## src/rtl/regfile_rr_arbiter.sv

```systemverilog
// Round-robin arbiter/sequencer letting two requesters share one 4-word register file, one command at a time.
// Latency: accept at cycle 0, file access in cycle 1, response pulse in cycle 2, next accept possible in cycle 3.
// Backpressure: ready is offered only in IDLE; a requester holds valid and its command stable until accepted.
module regfile_rr_arbiter #(
    parameter int DW       = 4,
    parameter int AW       = 2,
    parameter bit PRIO_RST = 1'b0
) (
    input  logic          CLK,
    input  logic          RST,
    input  logic          a_valid,
    input  logic          a_we,
    input  logic [AW-1:0] a_addr,
    input  logic [DW-1:0] a_wdata,
    output logic          a_ready,
    output logic          a_rvalid,
    output logic [DW-1:0] a_rdata,
    input  logic          b_valid,
    input  logic          b_we,
    input  logic [AW-1:0] b_addr,
    input  logic [DW-1:0] b_wdata,
    output logic          b_ready,
    output logic          b_rvalid,
    output logic [DW-1:0] b_rdata,
    output logic          RF_RW,
    output logic [AW-1:0] RF_AD,
    output logic [DW-1:0] RF_DIN,
    input  logic [DW-1:0] RF_DOUT,
    output logic          busy
);

    typedef enum logic [1:0] {
        IDLE = 2'd0,
        EXEC = 2'd1,
        RESP = 2'd2
    } state_t;

    state_t        state;
    state_t        state_nxt;
    logic          prio;       // requester favoured on a tie: 0=A, 1=B
    logic          owner;      // requester owning the transaction in flight: 0=A, 1=B
    logic          cmd_we;
    logic [AW-1:0] cmd_addr;
    logic [DW-1:0] cmd_wdata;
    logic [DW-1:0] rdata_q;
    logic          grant_a;
    logic          grant_b;

    assign a_ready = grant_a;
    assign b_ready = grant_b;

    // State register; reset abandons any transaction in flight.
    always_ff @(posedge CLK) begin
        if (RST) begin
            state <= IDLE;
        end else begin
            state <= state_nxt;
        end
    end

    // Arbitration, next state and all output decode; the file sees a quiet bus outside EXEC.
    always_comb begin
        state_nxt = state;
        grant_a   = 1'b0;
        grant_b   = 1'b0;
        RF_RW     = 1'b0;
        RF_AD     = '0;
        RF_DIN    = '0;
        a_rvalid  = 1'b0;
        b_rvalid  = 1'b0;
        a_rdata   = '0;
        b_rdata   = '0;
        busy      = 1'b0;
        case (state)
            IDLE: begin
                // A lone requester always wins; prio only breaks ties. No grant while in reset.
                if (!RST) begin
                    grant_a = a_valid && (!b_valid || !prio);
                    grant_b = b_valid && (!a_valid ||  prio);
                end
                if (grant_a || grant_b) begin
                    state_nxt = EXEC;
                end
            end
            EXEC: begin
                busy      = 1'b1;
                RF_RW     = cmd_we;
                RF_AD     = cmd_addr;
                RF_DIN    = cmd_we ? cmd_wdata : '0;
                state_nxt = RESP;
            end
            RESP: begin
                busy      = 1'b1;
                a_rvalid  = !owner;
                b_rvalid  = owner;
                a_rdata   = owner ? '0 : rdata_q;
                b_rdata   = owner ? rdata_q : '0;
                state_nxt = IDLE;
            end
            default: begin
                state_nxt = IDLE;
            end
        endcase
    end

    // Command latch on grant, read capture in EXEC, priority hand-over in RESP.
    always_ff @(posedge CLK) begin
        if (RST) begin
            prio      <= PRIO_RST;
            owner     <= 1'b0;
            cmd_we    <= 1'b0;
            cmd_addr  <= '0;
            cmd_wdata <= '0;
            rdata_q   <= '0;
        end else begin
            if (grant_a || grant_b) begin
                owner     <= grant_b;
                cmd_we    <= grant_b ? b_we    : a_we;
                cmd_addr  <= grant_b ? b_addr  : a_addr;
                cmd_wdata <= grant_b ? b_wdata : a_wdata;
            end
            if (state == EXEC) begin
                rdata_q <= cmd_we ? '0 : RF_DOUT;
            end
            if (state == RESP) begin
                prio <= ~owner;
            end
        end
    end

endmodule

```

## config.mk

```make
export PLATFORM = asap7
export DESIGN_NAME = regfile_rr_arbiter
export DESIGN_NICKNAME = d
export VERILOG_FILES = /design/src/rtl/regfile_rr_arbiter.sv
export SDC_FILE = /design/constraint.sdc
export NUM_CORES = 1
export LEC_CHECK = 0
export BUFFER_PORTS_ARGS = -buffer_cell BUFx2_ASAP7_75t_R
export CAP_MARGIN = 10
export CELL_PAD_IN_SITES_DETAIL_PLACEMENT = 1
export CELL_PAD_IN_SITES_GLOBAL_PLACEMENT = 2
export CORE_UTILIZATION = 25
export CORNER = TC
export CTS_CLUSTER_DIAMETER = 15
export DETAILED_ROUTE_END_ITERATION = 10
export PLACE_DENSITY_LB_ADDON = 0.1
export SYNTH_ARGS = -nofsm -noshare
export SYNTH_HDL_FRONTEND = slang
export SYNTH_SLANG_ARGS = --single-unit
```

## constraint.sdc

```tcl
# times in ps, capacitances in fF
create_clock -name CLK -period 185 [get_ports CLK]
set_input_delay 27.75 -clock CLK [delete_from_list [all_inputs] [get_ports CLK]]
set_output_delay 27.75 -clock CLK [all_outputs]
set_load 2 [all_outputs]
```

* Word-level counts from Yosys, hierarchy flattened
Cells that the tools add are included.
** Cells by class
- Eq/ne operators :: 3
- Muxes and demuxes :: 23
- Bitwise operators :: 1
- Reduce and logical (&&, ||, !) cells :: 12
** Operators by type and width (number)
- $mux 4 :: 8
- $mux 1 :: 11
- $mux 2 :: 3
- $logic_not 1->1 :: 4
- $logic_or 1x1->1 :: 4
- $pmux 2 s2 :: 1
- $eq 2x1->1 const B :: 1
- $eq 2x2->1 const B :: 1
- $logic_and 1x1->1 :: 2
- $logic_not 2->1 :: 1
- $ne 2x2->1 const B :: 1
- $reduce_or 2->1 :: 1
- $not 1->1 :: 1
** Storage, ports and cells
- Register bits :: 15
- Input bits :: 22
- Output and inout bits :: 20
- Word-level logic and storage cells :: 46

* Longest topological paths before layout
Gate-level depths: netlist of run 1.
- Word-level depth :: 8
- Depth in mapped cells :: 6
- Mapped depth without buffers :: 4

* Least setup slack after synthesis of run 1
OpenSTA, ideal clock, no wires.
- Kind :: register to register
- Start point :: register prio
- End point :: register cmd_wdata[0]
- Setup time :: 20.1 ps
- Data arrival time :: 194.9 ps
- Data required time :: 164.9 ps
- Path slack :: -30.0 ps
- Cell stages (with the launch flop) :: 6
- Path buffers :: 1
- Period minus slack after synthesis :: 215.0 ps
- Cells stage by stage :: DFFHQNx1 > NAND2x1 > AND5x2 > BUFx6f > AO21x1 > OA211x2
** On the way
- Elaborated cells between the ends (all ways) :: 13
- Those cells by class :: mux: 7; reduce/logical: 6
** RTL lines
- start, declared :: RTL line 40 : logic prio;
- start signal, assigned :: RTL line 126 : prio <= ~owner;
- $logic_or 1x1->1 (*) :: RTL line 79 : grant_b = b_valid && (!a_valid || prio);
- $logic_and 1x1->1 (*) :: RTL line 79
- $mux 1 (*) :: RTL line 77 : if (!RST) begin
- $mux 1 (*) (2 in a row) :: RTL line 74 : case (state)
- net b_ready :: RTL line 22 : output logic b_ready,
- $mux 4 / $logic_or 1x1->1 (equally long branches) :: RTL line 120, 116
- end signal, assigned :: RTL line 120 : cmd_wdata <= grant_b ? b_wdata : a_wdata;
- end, declared :: RTL line 44 : logic [DW-1:0] cmd_wdata;
Mark *: on every way through the listed nets, which the timed path passes. The rest lies on a longest branch. The select of a mux whose other input is x is not followed.
A chain may end at the register's enable or synchronous reset.

* Worst setup path after layout of run 1
- Start point :: register state[1]
- End point :: output a_rdata[2]
** On the way
- Cells in the longest elaborated chain, start to end :: 2
** RTL lines
- start, declared :: RTL line 38 : state_t state;
- start signal, assigned :: RTL line 57 : state <= state_nxt;
- $eq 2x2->1 :: RTL line 74
- $mux 4 :: RTL line 74
- end, declared :: RTL line 17 : output logic [DW-1:0] a_rdata,
Every way passes these cells.

==> reports/metrics.cfg, run 1 <==
[synth]
yosysSeqAreaShare=0.346
synth_area_leader_cell=DFFHQNx1
syn_area_um2=12.7
yosysWarnings=1
avgSynthCellArea_um2=0.117
syn_nets=130
synth_top_area_share=0.346
ys_top_cells_by_area=DFFHQNx1 (35%), NOR2x1 (18%), NAND2x1 (7.6%)
synth_cell_types=19
syn_inst=108
synth-seq-cells=15

[power_and_ir_drop]
vdd_drop_max_v=0.00223
p_leak_nw=20.9
pwr_density_cell_mw_per_mm2=12100
power.total_mw=0.250

[min_path]
worstHoldEndpoint=prio
hp-start=RST
holdPathStages=3
hold_class=input port to flip-flop

[cts]
clock-root-buffer=BUFx2
path_clk_slew_ps=28
cts_inserted_buffers=3
cts_tree=built
cts.path.max_buffers=2
clk_latency_ps=44
htree_levels=1
cts_sinks=15

[sta]
clock_skew_ps=3.04
period_minus_slack_ps=248
worst_pin_slew_ps=40.6
worst_slack_ps=-63.2
hold_viol_final=0
whs_ps=11.7
setup_violations=31
slew_headroom=0.873
max_freq_ghz=4.03
fin_crit_sh=1.34
grt_setup_unrepaired=true
slew_violations=0

[die]
rows=26
die-area_um2=83.1
die-width_um=9.11
ioPinCount=42
die_y_um=9.11
core_um2=49.7
initial_core_util=0.255

[global_route]
grt_pass1_vias=1229
overflow=0
grt_pass1_wl_um=518
grt_max_degree=14
track_usage=0.0514

[setup_path]
cp.arrival_ps=220
cp.required_ps=157
r2r-end=cmd_wdata[2]
crit_type=flip-flop to output pin
reg2reg_from=state[0]
r2r_cells=6
cp_max_fo=5
crit_path_end_kind=output pin
critPathLaunchType=flip-flop
r2r_setup_slack_ps=-42

[layout]
final_cell_mix=BUFx3 (36), NOR2x1 (25), BUFx2 (25)
nFillCells=358
final_common_cell=BUFx3
antenna_cells=0
area_growth_pct=62.8
fin_nets=200
final_cells=229
drive_above_1_share=0.565

[routing]
via_per_inst=4.97
routed-via-count=1138
drtIter0Drc=6
first_pass_iters=2
wire_per_inst_um=1.41
drc_errors=0
ant_nets=0
wirelength_um=322

[job]
cap_violations=0

[placement]
dp_slack_ps=-30.9
dp_cells=213
hpwl_um=232
gp_routability_congestion=0.498
io_buffers=41

[outcome]
outcome=finished with violations
violations=negative setup slack

## final cells by class
| type | instances | area, um2 | share of cell area |
|---|---|---|---|
| multi-input cells | 74 | 7.39 | 0.359 |
| repair buffers | 68 | 6.25 | 0.304 |
| flip-flops and latches | 15 | 4.39 | 0.213 |
| clock buffers | 4 | 0.292 | 0.0142 |
| well taps | 52 | 1.52 | 0.0736 |
| inverters | 16 | 0.758 | 0.0368 |
## worst max-delay path by stage
stage | start | endpoint | slack [ps] | depth (start not counted)
6_report | state[1] | a_rdata[2] | -63 | 4
5_1_grt | state[1] | b_rdata[1] | -73 | 4
4_1_cts | state[1] | b_rdata[1] | -65 | 4
3_5_place_dp | state[1] | b_rvalid | -31 | 4
3_3_place_gp | state[1] | b_rvalid | -28 | 4
2_1_floorplan | prio | cmd_wdata[0] | -24 | 5
## cells by family after synthesis
kind of cell | count (synthesis) | share of synthesized area
buffers and inverters | 20 | 0.0956
AND/OR/NAND/NOR | 52 | 0.382
flip-flops | 15 | 0.346
AO/OA/AOI/OAI | 21 | 0.176
## layer usage
layer	wire (um)	track usage	up-vias
M5	18	0.0263	0
M3	159	0.108	62
M7	0	0	-
M6	0	0	0
M2	109	0.0926	569
M4	35	0.0236	20
M1	-	-	487
## repair_timing
action / in CTS / in global routing
hold buffers: 0 / 0
setup buffers: 8 / 5
resized for setup: 33 / 8
setup endpoints to repair: 32 / 33
pin swaps: 6 / 7
gates cloned: 2 / 0
## cell usage after synthesis
| library cell | number |
|---|---|
| NOR2x1 | 26 |
| INVx1 | 16 |
| DFFHQNx1 | 15 |
| NAND2x1 | 11 |
| AO21x1 | 7 |
| OA211x2 | 7 |
| AND3x1 | 5 |
| OA21x2 | 5 |
| OR3x1 | 4 |
| BUFx6f | 3 |
| AND2x2 | 1 |
| AND4x1 | 1 |
| AND5x2 | 1 |
| AOI211x1 | 1 |
| AOI21x1 | 1 |
| BUFx2 | 1 |
| NAND2x2 | 1 |
| OR2x2 | 1 |
| OR3x2 | 1 |
## through the flow
stage,setup TNS (ps),area (um2),util
global placement,-691,18.2,0.367
global route,-1709,20.6,0.415
detailed placement,-755,18.2,0.367
CTS,-1397,20.1,0.405
finish,-1483,20.6,0.415
floorplan,-261,12.7,-
## state kept, by name (all words and copies together) (netlist names)
signal	flops
rdata_q	4
cmd_we	1
cmd_wdata	4
state	2
cmd_addr	2
owner	1
prio	1
## critical path, cell delays in order, from the launching register on
cell      delay, ps
DFFHQNx1         67
BUFx3            30
OR3x2            46
NOR2x1           13
BUFx3            20
## where the power goes
group / total, mW / switching (mW) / internal, mW / leakage, nW
combinational: 0.0816 / 0.0347 / 0.0469 / 17.2
clock: 0.0538 / 0.0317 / 0.0220 / 0.273
sequential: 0.114 / 0.00762 / 0.107 / 3.42
total: 0.250 / 0.0740 / 0.175 / 20.9
No activity file was read; power rests on OpenSTA's default activity.
==> run 2, diff against run 1 <==
Settings changed: REMOVE_ABC_BUFFERS from default to 1.
==> run 2 against run 1 <==
Against the previous run:
- the flow still finishes with violations (negative setup slack)
- clock-buffer cell count did not move
- via count decreased by 0.53%
- register-to-register slack got worse by 9 ps
- first-iteration DRC count rose to 2.5 times the previous value
- sequential power barely moved
- worst hold slack improved by 2.2 ps
- critical path type unchanged
- critical endpoint is now RF_DIN[0]
- largest cell class unchanged
- largest power group unchanged
==> reports/metrics.cfg, run 2 (synthesis gave the netlist of run 1 again) <==
[sta]
max_freq_ghz=4.06  ; +0.73%
worst_slack_ps=-61.4  ; +1.80 ps
slew_headroom=0.862  ; -0.0113
fin_crit_sh=1.33  ; -0.00973
whs_ps=13.9  ; +2.21 ps
hold_viol_final=0  ; unchanged
setup_violations=28  ; -9.7%
slew_violations=0  ; unchanged
period_minus_slack_ps=246  ; -1.80 ps
clock_skew_ps=3.45  ; +0.413 ps
worst_pin_slew_ps=44.2  ; +3.62 ps
grt_setup_unrepaired=true

[die]
ioPinCount=42  ; unchanged
initial_core_util=0.255  ; unchanged
die-area_um2=83.1  ; unchanged
die_y_um=9.11  ; unchanged
core_um2=49.7  ; unchanged
die-width_um=9.11  ; unchanged
rows=26  ; unchanged

[routing]
drc_errors=0  ; unchanged
wirelength_um=339  ; +5.3%
drtIter0Drc=15  ; +9
via_per_inst=5.17  ; +4.0%
ant_nets=0  ; unchanged
routed-via-count=1132  ; -0.53%
wl_m3_um=156  ; -1.9%
wire_per_inst_um=1.55  ; +10%
wl_m2_um=129  ; +18%
first_pass_iters=2  ; unchanged
wl_m4_um=30  ; -14%

[layout]
drive_above_1_share=0.521  ; -0.0440
final_cells=219  ; -4.4%
reg_top3=cmd_wdata x4, rdata_q x4
final_util=0.390  ; -0.0250
fin_nets=190  ; -5.0%
antenna_cells=0  ; unchanged
final_common_cell=BUFx3
final_cell_mix=BUFx3 (30), BUFx2 (27), NOR2x1 (26)
area_growth_pct=53.0

[outcome]
outcome=finished with violations
violations=negative setup slack

[power_and_ir_drop]
power.total_mw=0.258  ; +3.4%
vdd_drop_max_v=0.00327  ; +46%
pwr_density_cell_mw_per_mm2=13300  ; +10%
p_leak_nw=18.5  ; -11%

[setup_path]
crit_slowest_cell=DFFHQNx2
cp.required_ps=157  ; about the same
critPathLaunchType=flip-flop
crit_type=flip-flop to output pin
path_cells=BUFx6f > INVx3 > OR3x2 > NOR2x1 > BUFx3
path_buf_inv=3  ; +1
cp_max_fo=5  ; unchanged
crit_family=flip-flops
cp.arrival_ps=219  ; -2 ps
slowest_delay_ps=66  ; about the same
crit_path_end_kind=output pin

[cts]
clk_latency_ps=44  ; about the same
cts.path.max_buffers=2  ; unchanged
path_clk_slew_ps=29  ; about the same
cts_sinks=15  ; unchanged
htree_levels=1  ; unchanged
cts_tree=built
clock-root-buffer=BUFx2
cts_inserted_buffers=3  ; unchanged

[placement]
hpwl_um=238  ; +2.5%
gp_routability_congestion=0.505  ; +1.5%
io_buffers=41  ; unchanged
dp_cells=206  ; -3.3%

[global_route]
grt_pass1_vias=1206  ; -1.9%
track_usage=0.0532  ; +0.00184
grt_pass1_wl_um=536  ; +3.5%
overflow=0  ; unchanged
grt_max_degree=14  ; unchanged

[min_path]
hold_class=input port to flip-flop

[job]
cap_violations=0  ; unchanged

-- run 2: timing repair --
item                                    CTS  global route
setup buffers                             6             0
cloned                                    2             0
resized for setup                        33             0
hold endpoints to repair                  1             0
endpoints found under the setup margin   33            31
pin swaps                                 8             4
hold buffers                              1             0
-- run 2: stage by stage --
step / area (um2) / TNS (ps) / worst slack (ps)
final: 19.4 / -1532 / -61.4
after CTS: 19.4 / -1544 / -62.6
after floorplan: 12.1 / -647 / -41.3
after global placement: 17.4 / -987 / -39.4
after global routing: 19.4 / -1732 / -69.7
after detailed placement: 17.4 / -1032 / -41.1
-- run 2: worst register-to-register path, delay by kind of cell, from the launching register on --
| kind | cells | stage delay [ps] |
|---|---|---|
| simple gates | 2 | 62 |
| flops | 1 | 66 |
| compound gates | 2 | 59 |
| buf+inv | 2 | 45 |
-- run 2: area by class of cell --
cell class | instances | area, um2
well taps | 52 | 1.52
flip-flops and latches | 15 | 4.39
inverters | 16 | 0.744
fillers | 350 | 30.3
repair buffers | 58 | 4.96
multi-input cells | 74 | 7.33
clock buffers | 4 | 0.423
-- run 2: report_power, final --
| group | total, mW | internal [mW] | switching, mW |
|---|---|---|---|
| clock network | 0.0720 | 0.0393 | 0.0328 |
| logic | 0.0724 | 0.0391 | 0.0333 |
| registers | 0.114 | 0.106 | 0.00724 |
| total | 0.258 | 0.185 | 0.0733 |
-- run 2: routing by layer --
| layer | global-route usage | vias up | part of all wire |
|---|---|---|---|
| M7 | 0 | - | 0 |
| M4 | 0.0247 | 24 | 0.088 |
| M5 | 0.0242 | 0 | 0.068 |
| M3 | 0.109 | 57 | 0.46 |
| M1 | - | 467 | - |
| M2 | 0.101 | 584 | 0.38 |
| M6 | 0 | 0 | 0 |
-- run 2: worst paths after layout --
| path | startpoint | to | slack, ps | cells past startpoint |
|---|---|---|---|---|
| min | RST | prio | 14 | 3 |
| min reg2reg | prio | prio | 63 | 1 |
| max reg2reg | state[1] | cmd_wdata[2] | -51 | 6 |
| max | state[1] | RF_DIN[0] | -61 | 5 |
==> run 3, diff against run 2 <==
Settings changed: CORE_UTILIZATION 25 to 28.
Clock period 185 ps to 280 ps, I/O delays scaled along.
==> run 3 against run 2 <==
Against the previous run:
- the run now ends clean
- register-to-register slack better by 94 ps
- routed wire length down 17%
- clock-buffer cell count unchanged
- critical path type unchanged
- critical endpoint is now b_rvalid
- highest routed layer unchanged
==> reports/metrics.cfg, run 3 (synthesis gave the netlist of run 1 again) <==
[outcome]
outcome=finished, final reports clean

[die]
initial_core_util=0.292  ; +0.0368
ioPinCount=42  ; unchanged
die-width_um=8.72  ; -4.3%
rows=24  ; -7.7%
core_um2=43.4  ; -13%
die-area_um2=76.1  ; -8.4%
die_y_um=8.72  ; -4.3%

[sta]
slew_headroom=0.788  ; -0.0739
grt_setup_unrepaired=false
clock_skew_ps=2.58  ; -0.877 ps
worst_pin_slew_ps=67.8  ; +23.6 ps
hold_viol_final=0  ; unchanged
period_minus_slack_ps=266
fin_tns_setup_ps=0  ; +1532 ps
setup_violations=0  ; -100%
max_freq_ghz=3.76
fin_crit_sh=0.951
worst_slack_ps=13.7  ; +75.1 ps
slew_violations=0  ; unchanged

[power_and_ir_drop]
internal_power_mw=0.105  ; -43%
pwr-share-seq=0.507  ; +0.067
p_leak_nw=14.2  ; -23%
vdd_drop_max_v=0.00140  ; -57%
p_sw_mw=0.0448  ; -39%
swShare=0.299  ; +0.0151
p_comb_frac=0.256  ; -0.025
pwr_density_cell_mw_per_mm2=8650  ; -35%
p_clk_frac=0.237  ; -0.042
power.total_mw=0.150  ; -42%

[global_route]
grt_max_degree=16  ; +2
grt_pass1_vias=1098  ; -9.0%
grt_pass1_wl_um=470  ; -12%
overflow=0  ; unchanged
track_usage=0.0488  ; -0.00446

[setup_path]
cp_max_fo=5  ; unchanged
crit_type=flip-flop to output pin
cp.required_ps=238  ; +81 ps
crit_path_end_kind=output pin
critPathLaunchType=flip-flop
cp.arrival_ps=224  ; +6 ps

[cts]
cts_tree=built
cts_hold_repair.buffers=0  ; -1
cts_inserted_buffers=3  ; unchanged
clk_latency_ps=43  ; about the same
clock-root-buffer=BUFx2
cts.path.max_buffers=2  ; unchanged
path_clk_slew_ps=28  ; about the same
cts_sinks=15  ; unchanged
htree_levels=1  ; unchanged

[routing]
wirelength_um=281  ; -17%
first_pass_iters=2  ; unchanged
routed-via-count=1016  ; -10%
ant_nets=0  ; unchanged
drc_errors=0  ; unchanged
drtIter0Drc=16  ; +1
via_per_inst=5.03  ; -2.7%
wire_per_inst_um=1.39  ; -10%

[layout]
drive_above_1_share=0.455  ; -0.0664
antenna_cells=0  ; unchanged
reg_top3=cmd_wdata x4, rdata_q x4
nFillCells=298  ; -15%
area_growth_pct=36.8
fin_nets=177  ; -6.8%
final_common_cell=BUFx2
final_cell_mix=BUFx2 (45), NOR2x1 (26), INVx1 (16)
final_area_um2=17.3  ; -11%

[placement]
gp_routability_congestion=0.487  ; -3.7%
dp_slack_ps=30.9  ; +72.0 ps
hpwl_um=220  ; -7.6%
io_buffers=41  ; unchanged
place_area_um2=16.6  ; -4.7%

[job]
cap_violations=0  ; unchanged

[min_path]
hold_class=input port to flip-flop

-- run 3: cell count changes in the layout (fill, tap and decap cells not counted), sizes merged --
cell | before | now
OR3 | 6 | 5
BUF | 62 | 50
-- run 3: what timing repair did --
item	4_1_cts	5_1_grt
setup buffers	4	0
pin swaps	1	0
endpoints found under the setup margin	16	1
resized for setup	2	1
-- run 3: routing by layer --
| metal | vias up | wire length, um | track usage |
|---|---|---|---|
| M1 | 439 | - | - |
| M2 | 500 | 109 | 0.0930 |
| M3 | 54 | 124 | 0.0937 |
| M4 | 23 | 21 | 0.0182 |
| M5 | 0 | 27 | 0.0348 |
| M6 | 0 | 0 | 0 |
| M7 | - | 0 | 0 |
-- run 3: stage by stage --
stage,util,cells,hold slack (ps)
after floorplan,-,104,37.7
after global placement,0.383,194,63.2
after detailed placement,0.383,194,62.3
after CTS,0.399,202,9.66
after global routing,0.399,202,9.09
final,0.399,202,11.2
-- run 3: critical path: stages (launching register included) --
cell	delay, ps
DFFHQNx2	67
INVx1	23
OR3x2	48
INVx1	18
BUFx2	24
-- run 3: path summary, 6_finish.rpt --
| path | start | end | slack, ps | cells past startpoint |
|---|---|---|---|---|
| setup / recovery | state[0] | b_rvalid | 14 | 4 |
| hold / removal | RST | prio | 11 | 2 |
| setup reg to reg | state[1] | cmd_wdata[2] | 43 | 5 |
| hold reg to reg | prio | prio | 66 | 1 |
-- run 3: area by class of cell --
cell class                 count  area, um2  area share
multi-input combinational     73       7.09       0.409
sequential                    15       4.40       0.254
timing repair buffer          46       3.43       0.198
tap                           48       1.40      0.0809
inverter                      16      0.700      0.0404
clock buffer                   4      0.292      0.0168
-- run 3: power by group through the flow --
stage	Clock [mW]	Combinational, mW	Sequential (mW)
after floorplan	0	0.0256	0.0786
after global placement	0	0.0358	0.0793
after detailed placement	0	0.0361	0.0793
after CTS	0.0367	0.0389	0.0759
after global routing	0.0384	0.0407	0.0764
final	0.0354	0.0384	0.0759
